This run uses the ASAP7 PDK with modified .lib files. The gates' delay, capacitance and power values were changed, so the results differ from those of the original ASAP7. The other PDK files (.lef, .gds, wire RC) are unchanged.

===== src/rtl/game_frame_sequencer_pkg.sv =====
// Shared state encoding and state-decode helpers for the game frame sequencer
// and the datapath mux logic that follows its state.
package game_frame_sequencer_pkg;

  typedef enum logic [3:0] {
    S_INIT          = 4'd0,
    S_IDLE          = 4'd1,
    S_GEN_MOVE      = 4'd2,
    S_CHECK_COLLIDE = 4'd3,
    S_LINK_ACTION   = 4'd4,
    S_MOVE_ENEMY    = 4'd5,
    S_DRAW_MAP      = 4'd6,
    S_DRAW_LINK     = 4'd7,
    S_DRAW_ENEMY    = 4'd8,
    S_DRAW_VGA      = 4'd9
  } state_t;

  // States that wait on the datapath start/done handshake.
  function automatic logic is_handshake(input state_t s);
    case (s)
      S_GEN_MOVE, S_CHECK_COLLIDE, S_MOVE_ENEMY,
      S_DRAW_MAP, S_DRAW_LINK, S_DRAW_ENEMY, S_DRAW_VGA: return 1'b1;
      default:                                           return 1'b0;
    endcase
  endfunction

  // States that iterate over the alive enemy slots.
  function automatic logic is_enemy_state(input state_t s);
    return (s == S_MOVE_ENEMY) || (s == S_DRAW_ENEMY);
  endfunction

endpackage


===== src/rtl/game_frame_sequencer_enemy_iter.sv =====
// Combinational enemy slot iterator: finds the lowest set bit of the mask
// (first=1) or the lowest set bit strictly above cur (first=0).
module game_frame_sequencer_enemy_iter #(
  parameter int unsigned NUM_ENEMIES = 4,
  parameter int unsigned IDX_W       = 2
) (
  input  logic [NUM_ENEMIES-1:0] mask,
  input  logic                   first,
  input  logic [IDX_W-1:0]       cur,
  output logic [IDX_W-1:0]       next_idx,
  output logic                   found
);

  // Priority scan from slot 0 upward; next_idx stays 0 when nothing qualifies.
  always_comb begin
    next_idx = '0;
    found    = 1'b0;
    for (int unsigned i = 0; i < NUM_ENEMIES; i++) begin
      if (!found && mask[i] && (first || (i > 32'(cur)))) begin
        found    = 1'b1;
        next_idx = IDX_W'(i);
      end
    end
  end

endmodule


===== src/rtl/game_frame_sequencer.sv =====
// Top-level game frame sequencer: walks one frame through move, collide,
// Link action, per-enemy move, draw passes and VGA flush, with pause mode,
// a per-stage watchdog and sticky timeout/overrun flags.
module game_frame_sequencer
  import game_frame_sequencer_pkg::*;
#(
  parameter int unsigned NUM_ENEMIES    = 4,
  parameter int unsigned IDX_W          = 2,
  parameter int unsigned FRAME_W        = 16,
  parameter int unsigned TIMEOUT_CYCLES = 65535
) (
  input  logic                   clock,
  input  logic                   reset,
  input  logic                   frame_tick,
  input  logic                   pause,
  input  logic [NUM_ENEMIES-1:0] alive_mask,
  input  logic                   stage_done,
  input  logic                   err_clear,
  output logic [3:0]             state,
  output logic                   stage_start,
  output logic [IDX_W-1:0]       enemy_idx,
  output logic                   busy,
  output logic [FRAME_W-1:0]     frame_count,
  output logic                   timeout_err,
  output logic                   overrun_err
);

  localparam bit          WD_EN   = (TIMEOUT_CYCLES != 0);
  localparam int unsigned WD_W    = WD_EN ? $clog2(TIMEOUT_CYCLES + 1) : 1;
  localparam logic [WD_W-1:0] WD_LAST = WD_W'(WD_EN ? TIMEOUT_CYCLES - 1 : 0);

  state_t                 state_q, state_d;
  logic                   start_q, start_d;
  logic [IDX_W-1:0]       idx_q, idx_d;
  logic [NUM_ENEMIES-1:0] snap_q;
  logic [WD_W-1:0]        wd_q;
  logic [FRAME_W-1:0]     fc_q;
  logic                   to_err_q, ov_err_q;
  logic                   snap_load, frame_inc;
  logic                   hs_now, enemy_now, mask_empty, live;
  logic                   timeout_hit, advance, overrun_hit;
  logic [IDX_W-1:0]       iter_next;
  logic                   iter_found;

  assign hs_now      = is_handshake(state_q);
  assign enemy_now   = is_enemy_state(state_q);
  assign mask_empty  = (snap_q == '0);
  // A stage listens for done only after its start cycle; an empty enemy pass never listens.
  assign live        = hs_now && !start_q && !(enemy_now && mask_empty);
  assign timeout_hit = WD_EN && live && !stage_done && (wd_q >= WD_LAST);
  assign advance     = live && (stage_done || timeout_hit);
  assign overrun_hit = frame_tick && (state_q != S_IDLE);

  // Outside the enemy states the iterator looks ahead for the first slot of the coming pass.
  game_frame_sequencer_enemy_iter #(
    .NUM_ENEMIES (NUM_ENEMIES),
    .IDX_W       (IDX_W)
  ) u_enemy_iter (
    .mask     (snap_q),
    .first    (!enemy_now),
    .cur      (idx_q),
    .next_idx (iter_next),
    .found    (iter_found)
  );

  // Next-state, next stage_start pulse, next enemy index and frame bookkeeping strobes.
  always_comb begin
    state_d   = state_q;
    start_d   = 1'b0;
    idx_d     = '0;
    snap_load = 1'b0;
    frame_inc = 1'b0;
    case (state_q)
      S_INIT: begin
        state_d   = S_DRAW_MAP;
        start_d   = 1'b1;
        snap_load = 1'b1;
      end
      S_IDLE: begin
        if (frame_tick) begin
          snap_load = 1'b1;
          start_d   = 1'b1;
          if (pause) begin
            state_d = S_DRAW_MAP;
          end else begin
            state_d   = S_GEN_MOVE;
            frame_inc = 1'b1;
          end
        end
      end
      S_GEN_MOVE: begin
        if (advance) begin
          state_d = S_CHECK_COLLIDE;
          start_d = 1'b1;
        end
      end
      S_CHECK_COLLIDE: begin
        if (advance) begin
          state_d = S_LINK_ACTION;
          start_d = 1'b1;
        end
      end
      S_LINK_ACTION: begin
        state_d = S_MOVE_ENEMY;
        start_d = iter_found;
        idx_d   = iter_next;
      end
      S_MOVE_ENEMY, S_DRAW_ENEMY: begin
        idx_d = idx_q;
        if (mask_empty || (advance && !iter_found)) begin
          state_d = (state_q == S_MOVE_ENEMY) ? S_DRAW_MAP : S_DRAW_VGA;
          start_d = 1'b1;
          idx_d   = '0;
        end else if (advance) begin
          idx_d   = iter_next;
          start_d = 1'b1;
        end
      end
      S_DRAW_MAP: begin
        if (advance) begin
          state_d = S_DRAW_LINK;
          start_d = 1'b1;
        end
      end
      S_DRAW_LINK: begin
        if (advance) begin
          state_d = S_DRAW_ENEMY;
          start_d = iter_found;
          idx_d   = iter_next;
        end
      end
      S_DRAW_VGA: begin
        if (advance) begin
          state_d = S_IDLE;
        end
      end
      default: begin
        state_d = S_IDLE;
      end
    endcase
  end

  // State register with stage_start pulse, enemy index, alive snapshot and frame counter.
  always_ff @(posedge clock) begin
    if (reset) begin
      state_q <= S_INIT;
      start_q <= 1'b0;
      idx_q   <= '0;
      snap_q  <= '0;
      fc_q    <= '0;
    end else begin
      state_q <= state_d;
      start_q <= start_d;
      idx_q   <= idx_d;
      if (snap_load) snap_q <= alive_mask;
      if (frame_inc) fc_q   <= fc_q + 1'b1;
    end
  end

  // Watchdog restarts on every new stage or state change and counts while a handshake is pending.
  always_ff @(posedge clock) begin
    if (reset || !WD_EN) begin
      wd_q <= '0;
    end else if (start_d || (state_d != state_q)) begin
      wd_q <= '0;
    end else if (hs_now) begin
      wd_q <= wd_q + 1'b1;
    end
  end

  // Sticky error flags; a set in the same cycle as err_clear takes priority.
  always_ff @(posedge clock) begin
    if (reset) begin
      to_err_q <= 1'b0;
      ov_err_q <= 1'b0;
    end else begin
      if (timeout_hit)    to_err_q <= 1'b1;
      else if (err_clear) to_err_q <= 1'b0;
      if (overrun_hit)    ov_err_q <= 1'b1;
      else if (err_clear) ov_err_q <= 1'b0;
    end
  end

  assign state       = state_q;
  assign stage_start = start_q;
  assign enemy_idx   = idx_q;
  assign busy        = (state_q != S_IDLE);
  assign frame_count = fc_q;
  assign timeout_err = to_err_q;
  assign overrun_err = ov_err_q;

endmodule


===== config.mk =====
export PLATFORM = asap7
export DESIGN_NAME = game_frame_sequencer
export DESIGN_NICKNAME = d
export VERILOG_FILES = /design/src/rtl/game_frame_sequencer_pkg.sv /design/src/rtl/game_frame_sequencer_enemy_iter.sv /design/src/rtl/game_frame_sequencer.sv
export SDC_FILE = /design/constraint.sdc
export NUM_CORES = 1
export LEC_CHECK = 0
export ABC_AREA = 1
export BC_NLDM_LIB_FILES = /design/modified/asap7sc7p5t_AO_RVT_FF_nldm_211120.lib /design/modified/asap7sc7p5t_INVBUF_RVT_FF_nldm_220122.lib /design/modified/asap7sc7p5t_OA_RVT_FF_nldm_211120.lib /design/modified/asap7sc7p5t_SIMPLE_RVT_FF_nldm_211120.lib /design/modified/asap7sc7p5t_SEQ_RVT_FF_nldm_220123.lib
export BUFFER_PORTS_ARGS = -buffer_cell BUFx2_ASAP7_75t_R
export CAP_MARGIN = 20
export CORE_MARGIN = 1
export CORE_UTILIZATION = 54
export CORNER = BC
export DETAILED_ROUTE_END_ITERATION = 7
export MAX_ROUTING_LAYER = M5
export PLACE_DENSITY = 0.83
export RECOVER_POWER = 25
export SYNTH_ARGS = -nofsm -noshare
export SYNTH_HDL_FRONTEND = slang
export SYNTH_SLANG_ARGS = --single-unit

===== constraint.sdc =====
# times in ps, capacitances in fF
create_clock -name clock -period 410 [get_ports clock]
set_input_delay 61.5 -clock clock [delete_from_list [all_inputs] [get_ports clock]]
set_output_delay 61.5 -clock clock [all_outputs]
set_load 1 [all_outputs]

===== asap7_excerpts/config.mk =====
# Some lines of asap7/config.mk
# A value set with ?= is a default, which the design's own settings replace.
export DONT_USE_CELLS          = *x1p*_ASAP7* *xp*_ASAP7*
export DONT_USE_CELLS          += SDF* ICG*
export IO_PLACER_H             ?= M4
export IO_PLACER_V             ?= M5
export PLACE_DENSITY ?= 0.60
export MIN_ROUTING_LAYER       ?= M2
export MIN_CLK_ROUTING_LAYER   ?= M4
export MAX_ROUTING_LAYER       ?= M7

===== asap7_excerpts/tech.lef =====
# Some lines of asap7/lef/asap7_tech_1x_201209.lef
LAYER M2
  TYPE ROUTING ;
  DIRECTION HORIZONTAL ;
  WIDTH 0.018 ;
  PITCH 0.045 0.036 ;
END M2
LAYER M3
  TYPE ROUTING ;
  DIRECTION VERTICAL ;
  PITCH 0.036 ;
  WIDTH 0.018 ;
END M3
LAYER M4
  TYPE ROUTING ;
  DIRECTION HORIZONTAL ;
  PITCH 0.048 ;
  WIDTH 0.024 ;
END M4
LAYER M5
  TYPE ROUTING ;
  DIRECTION VERTICAL ;
  PITCH 0.048 ;
  WIDTH 0.024 ;
END M5
LAYER M6
  TYPE ROUTING ;
  DIRECTION HORIZONTAL ;
  PITCH 0.064 ;
  WIDTH 0.032 ;
END M6
LAYER M7
  TYPE ROUTING ;
  DIRECTION VERTICAL ;
  PITCH 0.064 ;
  WIDTH 0.032 ;
  TYPE ROUTING ;
  DIRECTION VERTICAL ;
END M7
# Some lines of asap7/lef/asap7sc7p5t_28_R_1x_220121a.lef
SITE asap7sc7p5t
  CLASS CORE ;
  SIZE 0.054 BY 0.270 ;
END asap7sc7p5t

===== asap7_excerpts/setRC.tcl =====
# Some lines of asap7/setRC.tcl
# Resistance in kohm and capacitance in fF, per um of wire. Final timing uses extracted values instead.
set_layer_rc -layer M2 -resistance 4.62311E-02 -capacitance 1.84542E-01
set_layer_rc -layer M3 -resistance 3.63251E-02 -capacitance 1.53955E-01
set_layer_rc -layer M4 -resistance 2.03083E-02 -capacitance 1.89434E-01
set_layer_rc -layer M5 -resistance 1.93005E-02 -capacitance 1.71593E-01
set_layer_rc -layer M6 -resistance 1.18619E-02 -capacitance 1.76146E-01
set_layer_rc -layer M7 -resistance 1.25311E-02 -capacitance 1.47030E-01
set_wire_rc -signal -resistance 3.23151E-02 -capacitance 1.73323E-01
set_wire_rc -clock -resistance 5.13971E-02 -capacitance 1.44549E-01

===== asap7_excerpts/modified/cells.lib =====
/* modified .lib (not the original values) */
/* Excerpt of the modified library that the flow read. Cells: for some kinds of gate, the type with
   the most total area after synthesis (run 1). Some cells of the worst setup path after layout (run
   1) are included. Delay tables are given for some arcs of that path, cut to the rows and columns
   near its slews and loads. Further tables are examples, with their first few index points only.
   Units and nominal conditions, the same in each file, are given once. Everything else is left out.
   */
/* /design/modified/asap7sc7p5t_AO_RVT_FF_nldm_211120.lib (modified) */
library (asap7sc7p5t_AO_RVT_FF_nldm_211120) {
  delay_model : table_lookup;
  capacitive_load_unit (1,ff);
  leakage_power_unit : "1pW";
  time_unit : "1ps";
  voltage_unit : "1V";
  nom_voltage : 0.77;
  lu_table_template (delay_template_7x7_x1) {
    variable_1 : input_net_transition;
    variable_2 : total_output_net_capacitance;
  }
  cell (AO21x1_ASAP7_75t_R) {
    area : 0.08748;
    leakage_power () {
      value : 54.9501;
    }
    pin (Y) {
      direction : output;
      function : "(A1 * A2) + (B)";
      timing () {
        related_pin : "A1";
        timing_sense : positive_unate;
        timing_type : combinational;
        cell_rise (delay_template_7x7_x1) {
          index_1 ("5, 10, 20");
          index_2 ("0.72, 1.44");
          values ( \
            "20.058, 23.7582", \
            "21.4862, 25.1925", \
            "23.8508, 27.6249" \
          );
        }
      }
    }
    pin (A1) {
      direction : input;
      capacitance : 0.626208;
    }
    pin (A2) {
      direction : input;
      capacitance : 0.640515;
    }
    pin (B) {
      direction : input;
      capacitance : 0.640808;
    }
  }
}
/* /design/modified/asap7sc7p5t_INVBUF_RVT_FF_nldm_220122.lib (modified) */
library (asap7sc7p5t_INVBUF_RVT_FF_nldm_211120) {
  lu_table_template (delay_template_7x7_x1) {
    variable_1 : input_net_transition;
    variable_2 : total_output_net_capacitance;
  }
  power_lut_template (power_template_7x7_x1) {
    variable_1 : input_transition_time;
    variable_2 : total_output_net_capacitance;
  }
  cell (BUFx12f_ASAP7_75t_R) {
    area : 0.26244;
    leakage_power () {
      value : 250.493;
    }
    pin (Y) {
      direction : output;
      function : "A";
      timing () {
        related_pin : "A";
        timing_sense : positive_unate;
        timing_type : combinational;
        cell_fall (delay_template_7x7_x1) {
          index_1 ("20, 40, 80");
          index_2 ("11.52, 23.04, 46.08");
          values ( \
            "32.9687, 38.1975, 47.3914", \
            "40.8451, 46.2469, 55.601", \
            "51.9056, 57.6091, 67.2446" \
          );
        }
      }
    }
    pin (A) {
      direction : input;
      capacitance : 2.36759;
    }
  }
  cell (INVx1_ASAP7_75t_R) {
    area : 0.04374;
    leakage_power () {
      value : 20.8744;
    }
    pin (Y) {
      direction : output;
      function : "!A";
      internal_power () {
        related_pin : "A";
        rise_power (power_template_7x7_x1) {
          index_1 ("5, 10, 20");
          index_2 ("0.72, 1.44, 2.88");
          values ( \
            "0.0967907, 0.0996855, 0.102061", \
            "0.0931928, 0.094935, 0.0966983", \
            "0.0944496, 0.0951303, 0.0956982" \
          );
        }
      }
    }
    pin (A) {
      direction : input;
      capacitance : 0.731576;
    }
  }
  cell (INVx2_ASAP7_75t_R) {
    area : 0.05832;
    pin (Y) {
      direction : output;
      function : "!A";
      timing () {
        related_pin : "A";
        timing_sense : negative_unate;
        timing_type : combinational;
        cell_fall (delay_template_7x7_x1) {
          index_1 ("20, 40");
          index_2 ("1.44, 2.88, 5.76");
          values ( \
            "8.50369, 11.9132, 17.1227", \
            "10.6719, 15.2796, 22.2354" \
          );
        }
      }
    }
    pin (A) {
      direction : input;
      capacitance : 1.41288;
    }
  }
}
/* /design/modified/asap7sc7p5t_OA_RVT_FF_nldm_211120.lib (modified) */
library (asap7sc7p5t_OA_RVT_FF_nldm_211120) {
  lu_table_template (delay_template_7x7_x1) {
    variable_1 : input_net_transition;
    variable_2 : total_output_net_capacitance;
  }
  power_lut_template (power_template_7x7_x1) {
    variable_1 : input_transition_time;
    variable_2 : total_output_net_capacitance;
  }
  cell (OAI21x1_ASAP7_75t_R) {
    area : 0.11664;
    leakage_power () {
      value : 45.7873;
    }
    pin (Y) {
      direction : output;
      function : "(!A1 * !A2) + (!B)";
      timing () {
        related_pin : "A2";
        timing_sense : negative_unate;
        timing_type : combinational;
        cell_rise (delay_template_7x7_x1) {
          index_1 ("5, 10, 20, 40, 80");
          index_2 ("2.88, 5.76");
          values ( \
            "15.0413, 23.3995", \
            "16.4292, 24.7996", \
            "19.162, 27.5735", \
            "23.4538, 32.8252", \
            "29.9272, 41.1524" \
          );
        }
      }
      internal_power () {
        related_pin : "B";
        when : "(!A1 * A2)";
        rise_power (power_template_7x7_x1) {
          index_1 ("5, 10");
          index_2 ("0.72, 1.44");
          values ( \
            "0.381081, 0.38845", \
            "0.372253, 0.3767" \
          );
        }
      }
    }
    pin (A1) {
      direction : input;
      capacitance : 1.22682;
    }
    pin (A2) {
      direction : input;
      capacitance : 1.06813;
    }
    pin (B) {
      direction : input;
      capacitance : 1.3651;
    }
  }
}
/* /design/modified/asap7sc7p5t_SIMPLE_RVT_FF_nldm_211120.lib (modified) */
library (asap7sc7p5t_SIMPLE_RVT_FF_nldm_250407) {
  lu_table_template (delay_template_7x7) {
    variable_1 : input_net_transition;
    variable_2 : total_output_net_capacitance;
  }
  cell (AND2x2_ASAP7_75t_R) {
    area : 0.08748;
    cell_leakage_power : 52.092;
    leakage_power () {
      value : 52.092;
    }
    pin (Y) {
      direction : output;
      function : "(A * B)";
      timing () {
        related_pin : "A";
        timing_sense : positive_unate;
        timing_type : combinational;
        cell_rise (delay_template_7x7) {
          index_1 ("5, 10, 20");
          index_2 ("1.44, 2.88");
          values ( \
            "25.8012, 30.2192", \
            "27.5234, 31.9371", \
            "30.5969, 35.034" \
          );
        }
      }
    }
    pin (A) {
      direction : input;
      capacitance : 0.656011;
    }
    pin (B) {
      direction : input;
      capacitance : 0.669333;
    }
  }
  cell (NAND2x1_ASAP7_75t_R) {
    area : 0.08748;
    cell_leakage_power : 64.2601;
    leakage_power () {
      value : 64.2601;
    }
    pin (Y) {
      direction : output;
      function : "(!A) + (!B)";
    }
    pin (A) {
      direction : input;
      capacitance : 1.18688;
    }
    pin (B) {
      direction : input;
      capacitance : 1.1886;
    }
  }
  cell (NAND2x2_ASAP7_75t_R) {
    area : 0.1458;
    pin (Y) {
      direction : output;
      function : "(!A) + (!B)";
      timing () {
        related_pin : "B";
        timing_sense : negative_unate;
        timing_type : combinational;
        cell_rise (delay_template_7x7) {
          index_1 ("40, 80, 160");
          index_2 ("2.88, 5.76");
          values ( \
            "28.9041, 38.7826", \
            "39.2051, 52.1757", \
            "54.4652, 71.6764" \
          );
        }
      }
    }
    pin (A) {
      direction : input;
      capacitance : 2.309;
    }
    pin (B) {
      direction : input;
      capacitance : 2.44394;
    }
  }
  cell (NOR2x2_ASAP7_75t_R) {
    area : 0.1458;
    pin (Y) {
      direction : output;
      function : "(!A * !B)";
      timing () {
        related_pin : "A";
        timing_sense : negative_unate;
        timing_type : combinational;
        cell_fall (delay_template_7x7) {
          index_1 ("20, 40");
          index_2 ("1.44, 2.88, 5.76");
          values ( \
            "15.8591, 19.2696, 24.9941", \
            "20.3907, 24.8766, 32.3043" \
          );
        }
      }
      timing () {
        related_pin : "B";
        timing_sense : negative_unate;
        timing_type : combinational;
        cell_fall (delay_template_7x7) {
          index_1 ("20, 40, 80");
          index_2 ("1.44, 2.88, 5.76");
          values ( \
            "13.2238, 17.0984, 23.3053", \
            "16.6454, 21.6821, 29.7967", \
            "21.1972, 27.8136, 38.514" \
          );
        }
      }
    }
    pin (A) {
      direction : input;
      capacitance : 2.7408;
    }
    pin (B) {
      direction : input;
      capacitance : 2.89455;
    }
  }
  cell (NOR3x2_ASAP7_75t_R) {
    area : 0.2916;
    cell_leakage_power : 58.184;
    leakage_power () {
      value : 58.184;
    }
    pin (Y) {
      direction : output;
      function : "(!A * !B * !C)";
    }
    pin (A) {
      direction : input;
      capacitance : 3.77061;
    }
    pin (B) {
      direction : input;
      capacitance : 3.68607;
    }
    pin (C) {
      direction : input;
      capacitance : 3.42144;
    }
  }
  cell (OR4x1_ASAP7_75t_R) {
    area : 0.10206;
    cell_leakage_power : 38.2425;
    leakage_power () {
      value : 38.2425;
    }
    pin (Y) {
      direction : output;
      function : "(A) + (B) + (C) + (D)";
      timing () {
        related_pin : "A";
        timing_sense : positive_unate;
        timing_type : combinational;
        cell_rise (delay_template_7x7) {
          index_1 ("5, 10, 20");
          index_2 ("0.72, 1.44, 2.88");
          values ( \
            "13.3919, 16.157, 21.3426", \
            "15.3054, 18.0738, 23.2746", \
            "17.943, 20.7666, 26.0117" \
          );
        }
      }
    }
    pin (A) {
      direction : input;
      capacitance : 0.558391;
    }
    pin (B) {
      direction : input;
      capacitance : 0.521598;
    }
    pin (C) {
      direction : input;
      capacitance : 0.520484;
    }
    pin (D) {
      direction : input;
      capacitance : 0.535877;
    }
  }
  cell (XOR2x2_ASAP7_75t_R) {
    area : 0.16038;
    cell_leakage_power : 105.672;
    leakage_power () {
      value : 105.672;
    }
    pin (Y) {
      direction : output;
      function : "(A * !B) + (!A * B)";
      timing () {
        related_pin : "A";
        timing_sense : non_unate;
        timing_type : combinational;
        cell_rise (delay_template_7x7) {
          index_1 ("5, 10");
          index_2 ("1.44, 2.88, 5.76");
          values ( \
            "45.0641, 50.1076, 58.6931", \
            "47.9267, 52.9782, 61.5619" \
          );
        }
      }
    }
    pin (A) {
      direction : input;
      capacitance : 1.21491;
    }
    pin (B) {
      direction : input;
      capacitance : 1.31972;
    }
  }
}
/* /design/modified/asap7sc7p5t_SEQ_RVT_FF_nldm_220123.lib (modified) */
library (asap7sc7p5t_SEQ_RVT_FF_nldm_220123) {
  lu_table_template (delay_template_7x7) {
    variable_1 : input_net_transition;
    variable_2 : total_output_net_capacitance;
  }
  power_lut_template (passive_power_template_7x1) {
    variable_1 : input_transition_time;
  }
  cell (DFFHQNx1_ASAP7_75t_R) {
    area : 0.2916;
    leakage_power () {
      value : 91.9258;
    }
    pin (QN) {
      direction : output;
      function : "IQN";
    }
    pin (CLK) {
      direction : input;
      capacitance : 0.647292;
      internal_power () {
        when : "(!D * !QN)";
        fall_power (passive_power_template_7x1) {
          index_1 ("5, 10");
          values ( \
            "0.802932, 0.796451" \
          );
        }
      }
    }
    pin (D) {
      direction : input;
      capacitance : 0.770474;
    }
    ff (IQN,IQNN) {
      clocked_on : "CLK";
      next_state : "!D";
    }
  }
  cell (DFFHQNx2_ASAP7_75t_R) {
    area : 0.30618;
    pin (QN) {
      direction : output;
      function : "IQN";
      timing () {
        related_pin : "CLK";
        timing_sense : non_unate;
        timing_type : rising_edge;
        cell_fall (delay_template_7x7) {
          index_1 ("40, 80, 160");
          index_2 ("5.76, 11.52, 23.04");
          values ( \
            "69.3154, 80.8671, 99.5367", \
            "75.4335, 86.971, 105.658", \
            "83.2778, 94.8177, 113.495" \
          );
        }
      }
    }
    pin (CLK) {
      direction : input;
      capacitance : 0.647229;
    }
    pin (D) {
      direction : input;
      capacitance : 0.770726;
    }
    ff (IQN,IQNN) {
      clocked_on : "CLK";
      next_state : "!D";
    }
  }
}

# results with the modified .lib
### Cells and area after synthesis (run 1), for the excerpt's cell types

Cells by type
* DFFHQNx1: number 45, area 13.122 µm²
* OAI21x1: number 32, area 3.732 µm²
* INVx1: number 72, area 3.149 µm²
* NOR3x2: number 10, area 2.916 µm²
* AO21x1: number 28, area 2.449 µm²
* NAND2x1: number 28, area 2.449 µm²
* OR4x1: number 12, area 1.225 µm²
* BUFx12f: number 4, area 1.050 µm²
* XOR2x2: number 6, area 0.962 µm²
* NAND2x2: number 6, area 0.875 µm²
* AND2x2: number 7, area 0.612 µm²
* NOR2x2: number 3, area 0.437 µm²
* INVx2: number 4, area 0.233 µm²
* other types (23): number 121, area 12.962 µm²
* all cells: number 378, area 46.175 µm²

### Worst setup path after layout (run 1), arc by arc

With extracted wires. A load is pins plus wire; the timer also models wire resistance, so a delay can differ from the table's value at that load.

* path kind: reg2reg
* clock arrival at the launching flip-flop: 80.3 ps

Arc by arc
* DFFHQNx2: pins CLK->QN, edge in and out rise->fall, input wire delay 0.0 ps, input transition 67.5 ps, fanout 4, output load 10.39 fF, cell delay 81.9 ps
* NAND2x2: pins B->Y, edge in and out fall->rise, input wire delay 1.6 ps, input transition 51.5 ps, fanout 3, output load 3.45 fF, cell delay 33.9 ps
* NOR2x1: pins A->Y, edge in and out rise->fall, input wire delay 0.3 ps, input transition 39.1 ps, fanout 2, output load 2.05 fF, cell delay 27.8 ps
* OAI21x1: pins A1->Y, edge in and out fall->rise, input wire delay 0.1 ps, input transition 31.3 ps, fanout 2, output load 2.72 fF, cell delay 23.2 ps
* INVx2: pins A->Y, edge in and out rise->fall, input wire delay 0.3 ps, input transition 29.8 ps, fanout 2, output load 1.87 fF, cell delay 10.7 ps
* OAI21x1: pins A2->Y, edge in and out fall->rise, input wire delay 0.2 ps, input transition 13.7 ps, fanout 3, output load 4.57 fF, cell delay 22.0 ps
* NOR2x2: pins B->Y, edge in and out rise->fall, input wire delay 1.0 ps, input transition 42.8 ps, fanout 3, output load 4.42 fF, cell delay 26.4 ps
* NAND2x2: pins A->Y, edge in and out fall->rise, input wire delay 0.3 ps, input transition 32.7 ps, fanout 2, output load 3.65 fF, cell delay 32.1 ps
* NOR2x2: pins B->Y, edge in and out rise->fall, input wire delay 0.3 ps, input transition 36.2 ps, fanout 2, output load 2.59 fF, cell delay 19.7 ps
* OAI21x1: pins A2->Y, edge in and out fall->rise, input wire delay 0.2 ps, input transition 24.8 ps, fanout 2, output load 3.42 fF, cell delay 21.7 ps
* NOR2x2: pins A->Y, edge in and out rise->fall, input wire delay 0.2 ps, input transition 33.3 ps, fanout 2, output load 5.02 fF, cell delay 27.9 ps
* BUFx12f: pins A->Y, edge in and out fall->fall, input wire delay 0.4 ps, input transition 34.8 ps, fanout 8, output load 30.67 fF, cell delay 44.7 ps
* NOR3x2: pins B->Y, edge in and out fall->rise, input wire delay 6.4 ps, input transition 41.7 ps, fanout 1, output load 1.00 fF, cell delay 18.6 ps

* data arrival time: 482.2 ps
* required time: 475.7 ps
* setup slack: -6.5 ps

# results with the modified .lib
==> run metrics, run 1 <==
worst slew pin tran 134 ps; Global Route Usage Sum 10.4%; M4 Use GR 1.84%; Starting Density 56.5%; # diodes 0; Detail Route Antenna Nets 0; worst endpoint data arrival time 482 ps; total wire length 818 um; Layout Utilization 65.4%; first-pass GRT wire length 1.33 mm; tightest hold margin 6.23 ps; Die Y 11.2 um; fin nets 454; Fin. Hold Viols 0; critical path class flop to flop; Multi-input gate area 27.0 sq um; CTS tree built; minimum clock period after layout 416 ps; worst-path fanout max 8; WL/cell 1.60 um; Post-route DRC 0; run status finished, violations left; Mapped Avg Cell Area 0.122 sq um; Fillers 432; failing checks negative setup slack; post-detail-place hpwl 631 um; Vias/cell 6.42; Worst setup SP type flop; post-synthesis cell type count 36; maxcap violations 0; CTS max path bufs 2; hold buffer count at CTS 0; worst ir drop on vdd 4.15 mV; TritonRoute pass-1 iters 3; RSZ-0062 raised after global routing true; Synth Register Bits 45; Final period util 102%; Hold/Removal Path Class primary input to flop; final setup fails 11; M2 GRT Util 17.7%; die width 11.2 um; static leakage 20.2 nW; share of cells above drive strength 1 35.7%; required time worst endpoint 476 ps; Rows 33; fin worst setup slack -6.46 ps; skew final 9.13 ps; M3 usage in global routing 17.1%; detailed-route via count 3283; Worst-Skew Late Latency 82 ps; H-tree depth 2; routability cong. 0.624; clock-pin slew on the worst setup and hold paths 68 ps; CP Capture Type flop; most common cell after layout, fill and taps aside INVx1; CTS Sinks 45; Core ar. 81.8 sq um; Slew headroom 58.1%; register area 13.2 sq um; vias in the first global route 3115; largest net degree at the start of global routing 19; Cells after Synth 378; Layout area overhead 15.9%; IO buf count 35; gr busiest metal M2; Yosys warnings 1; I/O pin total 36; Seq/Total Area, Yosys 28.4%; grt ovf 0; CTS Buf Count 5; synthesized net count 388; fmax 2400 MHz; fin. max-slew vios 0; pwr dens 13000 nW/um^2; Die ar. 126 sq um; initial DRC count 90; commonest cells after routing, fill and taps aside INVx1 (70), DFFHQNx1 (41), BUFx2 (40); synthesized area 46.2 sq um; Root Driver BUFx2
[registers in the layout, indices dropped and copies added, names as in the netlist]
register / count
wd_q: 16
enemy_idx: 2
stage_start: 1
snap_q: 4
state: 4
timeout_err: 1
frame_count: 16
overrun_err: 1
[per-stage QoR]
step / worst slack, ps / instances / area [sq um] / setup TNS, ps / total power [mW]
finish: -6.46 / 511 / 53.5 / -36.9 / 0.695
floorplan: -8.75 / 378 / 46.2 / -86.1 / 0.546
global placement: 6.04 / 488 / 51.1 / 0 / 0.584
global route: -19.7 / 511 / 53.5 / -217 / 0.717
detailed placement: -1.06 / 488 / 51.1 / -1.37 / 0.587
CTS: 0.201 / 498 / 52.1 / 0 / 0.678
[cells in the mapped netlist (all sizes together)]
| cell | n | area (sq um) |
|---|---|---|
| AND4 | 2 | 0.204 |
| XOR2 | 6 | 0.962 |
| XNOR2 | 3 | 0.481 |
| AO22 | 1 | 0.131 |
| OR5 | 7 | 0.816 |
| AOI211 | 1 | 0.175 |
| OAI21 | 32 | 3.73 |
| DFFHQN | 45 | 13.1 |
| AO32 | 1 | 0.117 |
| OA221 | 1 | 0.233 |
| AOI21 | 12 | 1.40 |
| AND2 | 7 | 0.612 |
| OA21 | 16 | 1.63 |
| NAND2 | 34 | 3.32 |
| OA211 | 1 | 0.117 |
| AND3 | 5 | 0.437 |
| OAI22 | 3 | 0.437 |
| BUF | 17 | 2.22 |
| INV | 80 | 3.81 |
| NOR3 | 19 | 4.36 |
| AO21 | 28 | 2.45 |
| OR4 | 12 | 1.22 |
| OR3 | 5 | 0.437 |
| OR2 | 8 | 0.700 |
| NOR2 | 31 | 2.89 |
| NAND3 | 1 | 0.160 |
[area by class of cell]
class	count	share of cell area (%)
Multi-Input combinational cell	236	50.5
Timing Repair Buffer	76	12.8
Sequential cell	45	24.6
Clock buffer	6	0.899
Inverter	80	7.17
Tap cell	66	3.60
Clock inverter	2	0.382
[layer usage]
metal	up-vias	part of all wire [%]	wire [um]
M6	0	0	0
M4	34	7.7	63
M7	-	0	0
M2	1736	38	307
M5	0	2.3	19
M3	170	52	427
M1	1343	-	-
[worst max-delay path, stage by stage (launching register included)]
cell,delay [ps]
DFFHQNx2,82
NAND2x2,34
NOR2x1,28
OAI21x1,23
INVx2,11
OAI21x1,22
NOR2x2,26
NAND2x2,32
NOR2x2,20
OAI21x1,22
NOR2x2,28
BUFx12f,45
NOR3x2,19
[report_power, final]
part	switching, mW	leakage, nW	internal [mW]	total [mW]
combinational	0.243	15.3	0.126	0.369
clock	0.0688	0.256	0.0184	0.0872
sequential	0.0220	4.60	0.217	0.239
[final timing paths]
check / start / end / slack (ps) / depth (start not counted)
worst min-delay path: alive_mask[3] / snap_q[3] / 6 / 3
worst max register to register: state[2] / wd_q[14] / -6 / 12
worst max-delay path: state[2] / wd_q[14] / -6 / 12
worst min register to register: snap_q[3] / snap_q[3] / 62 / 2
[kinds of logic (layout without fill, tap and decap cells)]
group	count (synthesis)	after routing	share of synthesized area [%]
and+or+nand+nor	131	131	32.8
DFF	45	45	28.4
buffers and inverters	97	164	13.0
AOI/OAI and AO/OA	96	96	22.6
xor gates and xnor gates	9	9	3.13
[timing repair]
action | CTS | global route
setup buffers | 2 | 13
resized for setup | 5 | 2
setup endpoints to repair | 16 | 16
pin swaps | 3 | 14
Note: power is estimated with default switching activity, not from simulation.
==> run 2, diff against run 1 <==
--- a/config.mk
+++ b/config.mk
@@ -10,11 +10,11 @@
 export BUFFER_PORTS_ARGS = -buffer_cell BUFx2_ASAP7_75t_R
 export CAP_MARGIN = 20
 export CORE_MARGIN = 1
-export CORE_UTILIZATION = 54
+export CORE_UTILIZATION = 40
 export CORNER = BC
 export DETAILED_ROUTE_END_ITERATION = 7
 export MAX_ROUTING_LAYER = M5
-export PLACE_DENSITY = 0.83
+export PLACE_DENSITY = 0.67
 export RECOVER_POWER = 25
 export SYNTH_ARGS = -nofsm -noshare
 export SYNTH_HDL_FRONTEND = slang
# results with the modified .lib
==> run metrics, run 2 (same netlist as run 1, synthesis figures left out) <==
final setup fails 0 (was 11); Hold Crit Depth 3 (unchanged); total design power 0.715 mW (was 0.695 mW); CTS Sinks 45 (unchanged); Cell Area, Placed 52.6 sq um (was 51.1 sq um); Detail Route Antenna Nets 0 (unchanged); Multi-input gate area 27.0 sq um (unchanged); M4 Use GR 1.68% (was 1.84%); Root Driver BUFx4 (was BUFx2); clock share of power 13.6% (was 12.5%); WL/cell 1.55 um (was 1.60 um); vias in the first global route 3134 (was 3115); pwr dens 13000 nW/um^2 (about the same); fin. max-slew vios 0 (unchanged); initial DRC count 50 (was 90); sequential power share 32.8% (was 34.3%); fin nets 464 (was 454); minimum clock period after layout 408 ps (was 416 ps); RSZ-0062 raised after global routing true (unchanged); H-tree depth 2 (unchanged); I/O pin total 36 (unchanged); Worst setup SP type flop (unchanged); Global Route Usage Sum 8.32% (was 10.4%); CTS Buf Count 5 (unchanged); Rows 39 (was 33); Worst-Skew Late Latency 85 ps (was 82 ps); Reg2Reg Launch Point state[3] (was state[2]); worst ir drop on vdd 4.95 mV (was 4.15 mV); Vias/cell 6.01 (was 6.42); design area 55.0 sq um (was 53.5 sq um); largest net degree at the start of global routing 16 (was 19); CTS max path bufs 2 (unchanged); Post-route DRC 0 (unchanged); Switching Share 47.8% (was 48.0%); most common cell after layout, fill and taps aside INVx1 (unchanged); skew final 6.41 ps (was 9.13 ps); register area 13.2 sq um (unchanged); Hold Startpoint alive_mask[3] (unchanged); die width 12.7 um (was 11.2 um); Fin. Hold Viols 0 (unchanged); run status completed (was finished, violations left); fmax 2450 MHz (was 2400 MHz); Slew headroom 70.0% (was 58.1%); post-detail-place hpwl 653 um (was 631 um); CTS tree built (unchanged); # diodes 0 (unchanged); grt ovf 0 (unchanged); CP Capture Type flop (unchanged); worst-path fanout max 7 (was 8); Core ar. 113 sq um (was 81.8 sq um); Starting Density 41.0% (was 56.5%); critical path class flop to flop (unchanged); Hold/Removal Path Class primary input to flop (unchanged); Final period util 99.4% (was 102%); M2 GRT Util 14.1% (was 17.7%); Die Y 12.7 um (was 11.2 um); R2R cell count 14 (was 12); worst slew pin tran 95.8 ps (was 134 ps); Layout area overhead 19.2% (was 15.9%); total wire length 826 um (was 818 um); Int Pwr 0.373 mW (was 0.361 mW); first-pass GRT wire length 1.38 mm (was 1.33 mm); Fillers 596 (was 432); commonest cells after routing, fill and taps aside INVx1 (70), BUFx3 (42), DFFHQNx1 (41) (was INVx1 (70), DFFHQNx1 (41), BUFx2 (40)); IO buf count 35 (unchanged); Crit. Startpoint state[3] (was state[2]); share of cells above drive strength 1 37.1% (was 35.7%); Logic pwr share 53.7% (was 53.1%); worst endpoint data arrival time 478 ps (was 482 ps); Psw 0.342 mW (was 0.334 mW); routability cong. 0.589 (was 0.624); maxcap violations 0 (unchanged); clock-pin slew on the worst setup and hold paths 44 ps (was 68 ps); gr busiest metal M2 (unchanged); detailed-route via count 3203 (was 3283); M3 usage in global routing 13.6% (was 17.1%); required time worst endpoint 480 ps (was 476 ps); TritonRoute pass-1 iters 3 (unchanged); Layout Utilization 48.9% (was 65.4%); static leakage 20.8 nW (was 20.2 nW); Die ar. 162 sq um (was 126 sq um)
==> run 2: metrics by stage <==
stage	cells	setup slack, ps	hold slack [ps]	setup TNS (ps)
floorplan	378	-8.75	58.4	-86.1
CTS	529	0.226	7.01	0
detailed placement	512	-2.01	62.8	-10.4
global route	533	-12.6	4.48	-161
global placement	512	3.53	61.6	0
finish	533	2.27	7.65	0
==> run 2: cell type report <==
cell class              instances  share of cell area (%)
clock buffers                   5                   0.927
clock inverters                 3                   0.556
inverters                      80                    6.97
multi-input cells             236                    49.1
flip-flops and latches         45                    24.0
well taps                      78                    4.13
repair buffers                 86                    14.3
==> run 2: timing repair <==
item	4_1_cts	5_1_grt
pin swaps	10	3
setup endpoints to repair	16	16
resized for setup	6	0
hold buffers	0	0
endpoints found under the hold margin	0	0
setup buffers	9	4
==> run 2: routing by layer <==
layer	vias up	wire, um
M7	-	0
M6	0	0
M5	0	18
M4	33	45
M3	107	425
M2	1699	337
M1	1364	-
==> run 2: power groups by stage <==
stage               Combinational [mW]  Clock [mW]  Sequential (mW)
global route                     0.399       0.104            0.236
floorplan                        0.315           0            0.231
detailed placement               0.362           0            0.242
finish                           0.384      0.0970            0.234
global placement                 0.361           0            0.242
CTS                              0.380      0.0986            0.234
==> run 2: worst max-delay path, stage by stage, from the launching register on <==
cell	delay, ps
DFFHQNx2	76
INVx6	17
NAND2x2	17
OAI22x1	31
INVx4	16
NAND2x2	20
OAI21x1	22
NOR2x2	21
BUFx3	32
OAI21x1	10
OR2x2	26
NOR2x1	15
OAI21x1	21
BUFx6f	43
NOR3x1	18
==> run 2: worst paths after layout <==
path,end,slack (ps)
worst max-delay path,wd_q[3],2
worst max register to register,wd_q[3],2
worst min-delay path,snap_q[3],8
worst min register to register,snap_q[3],64
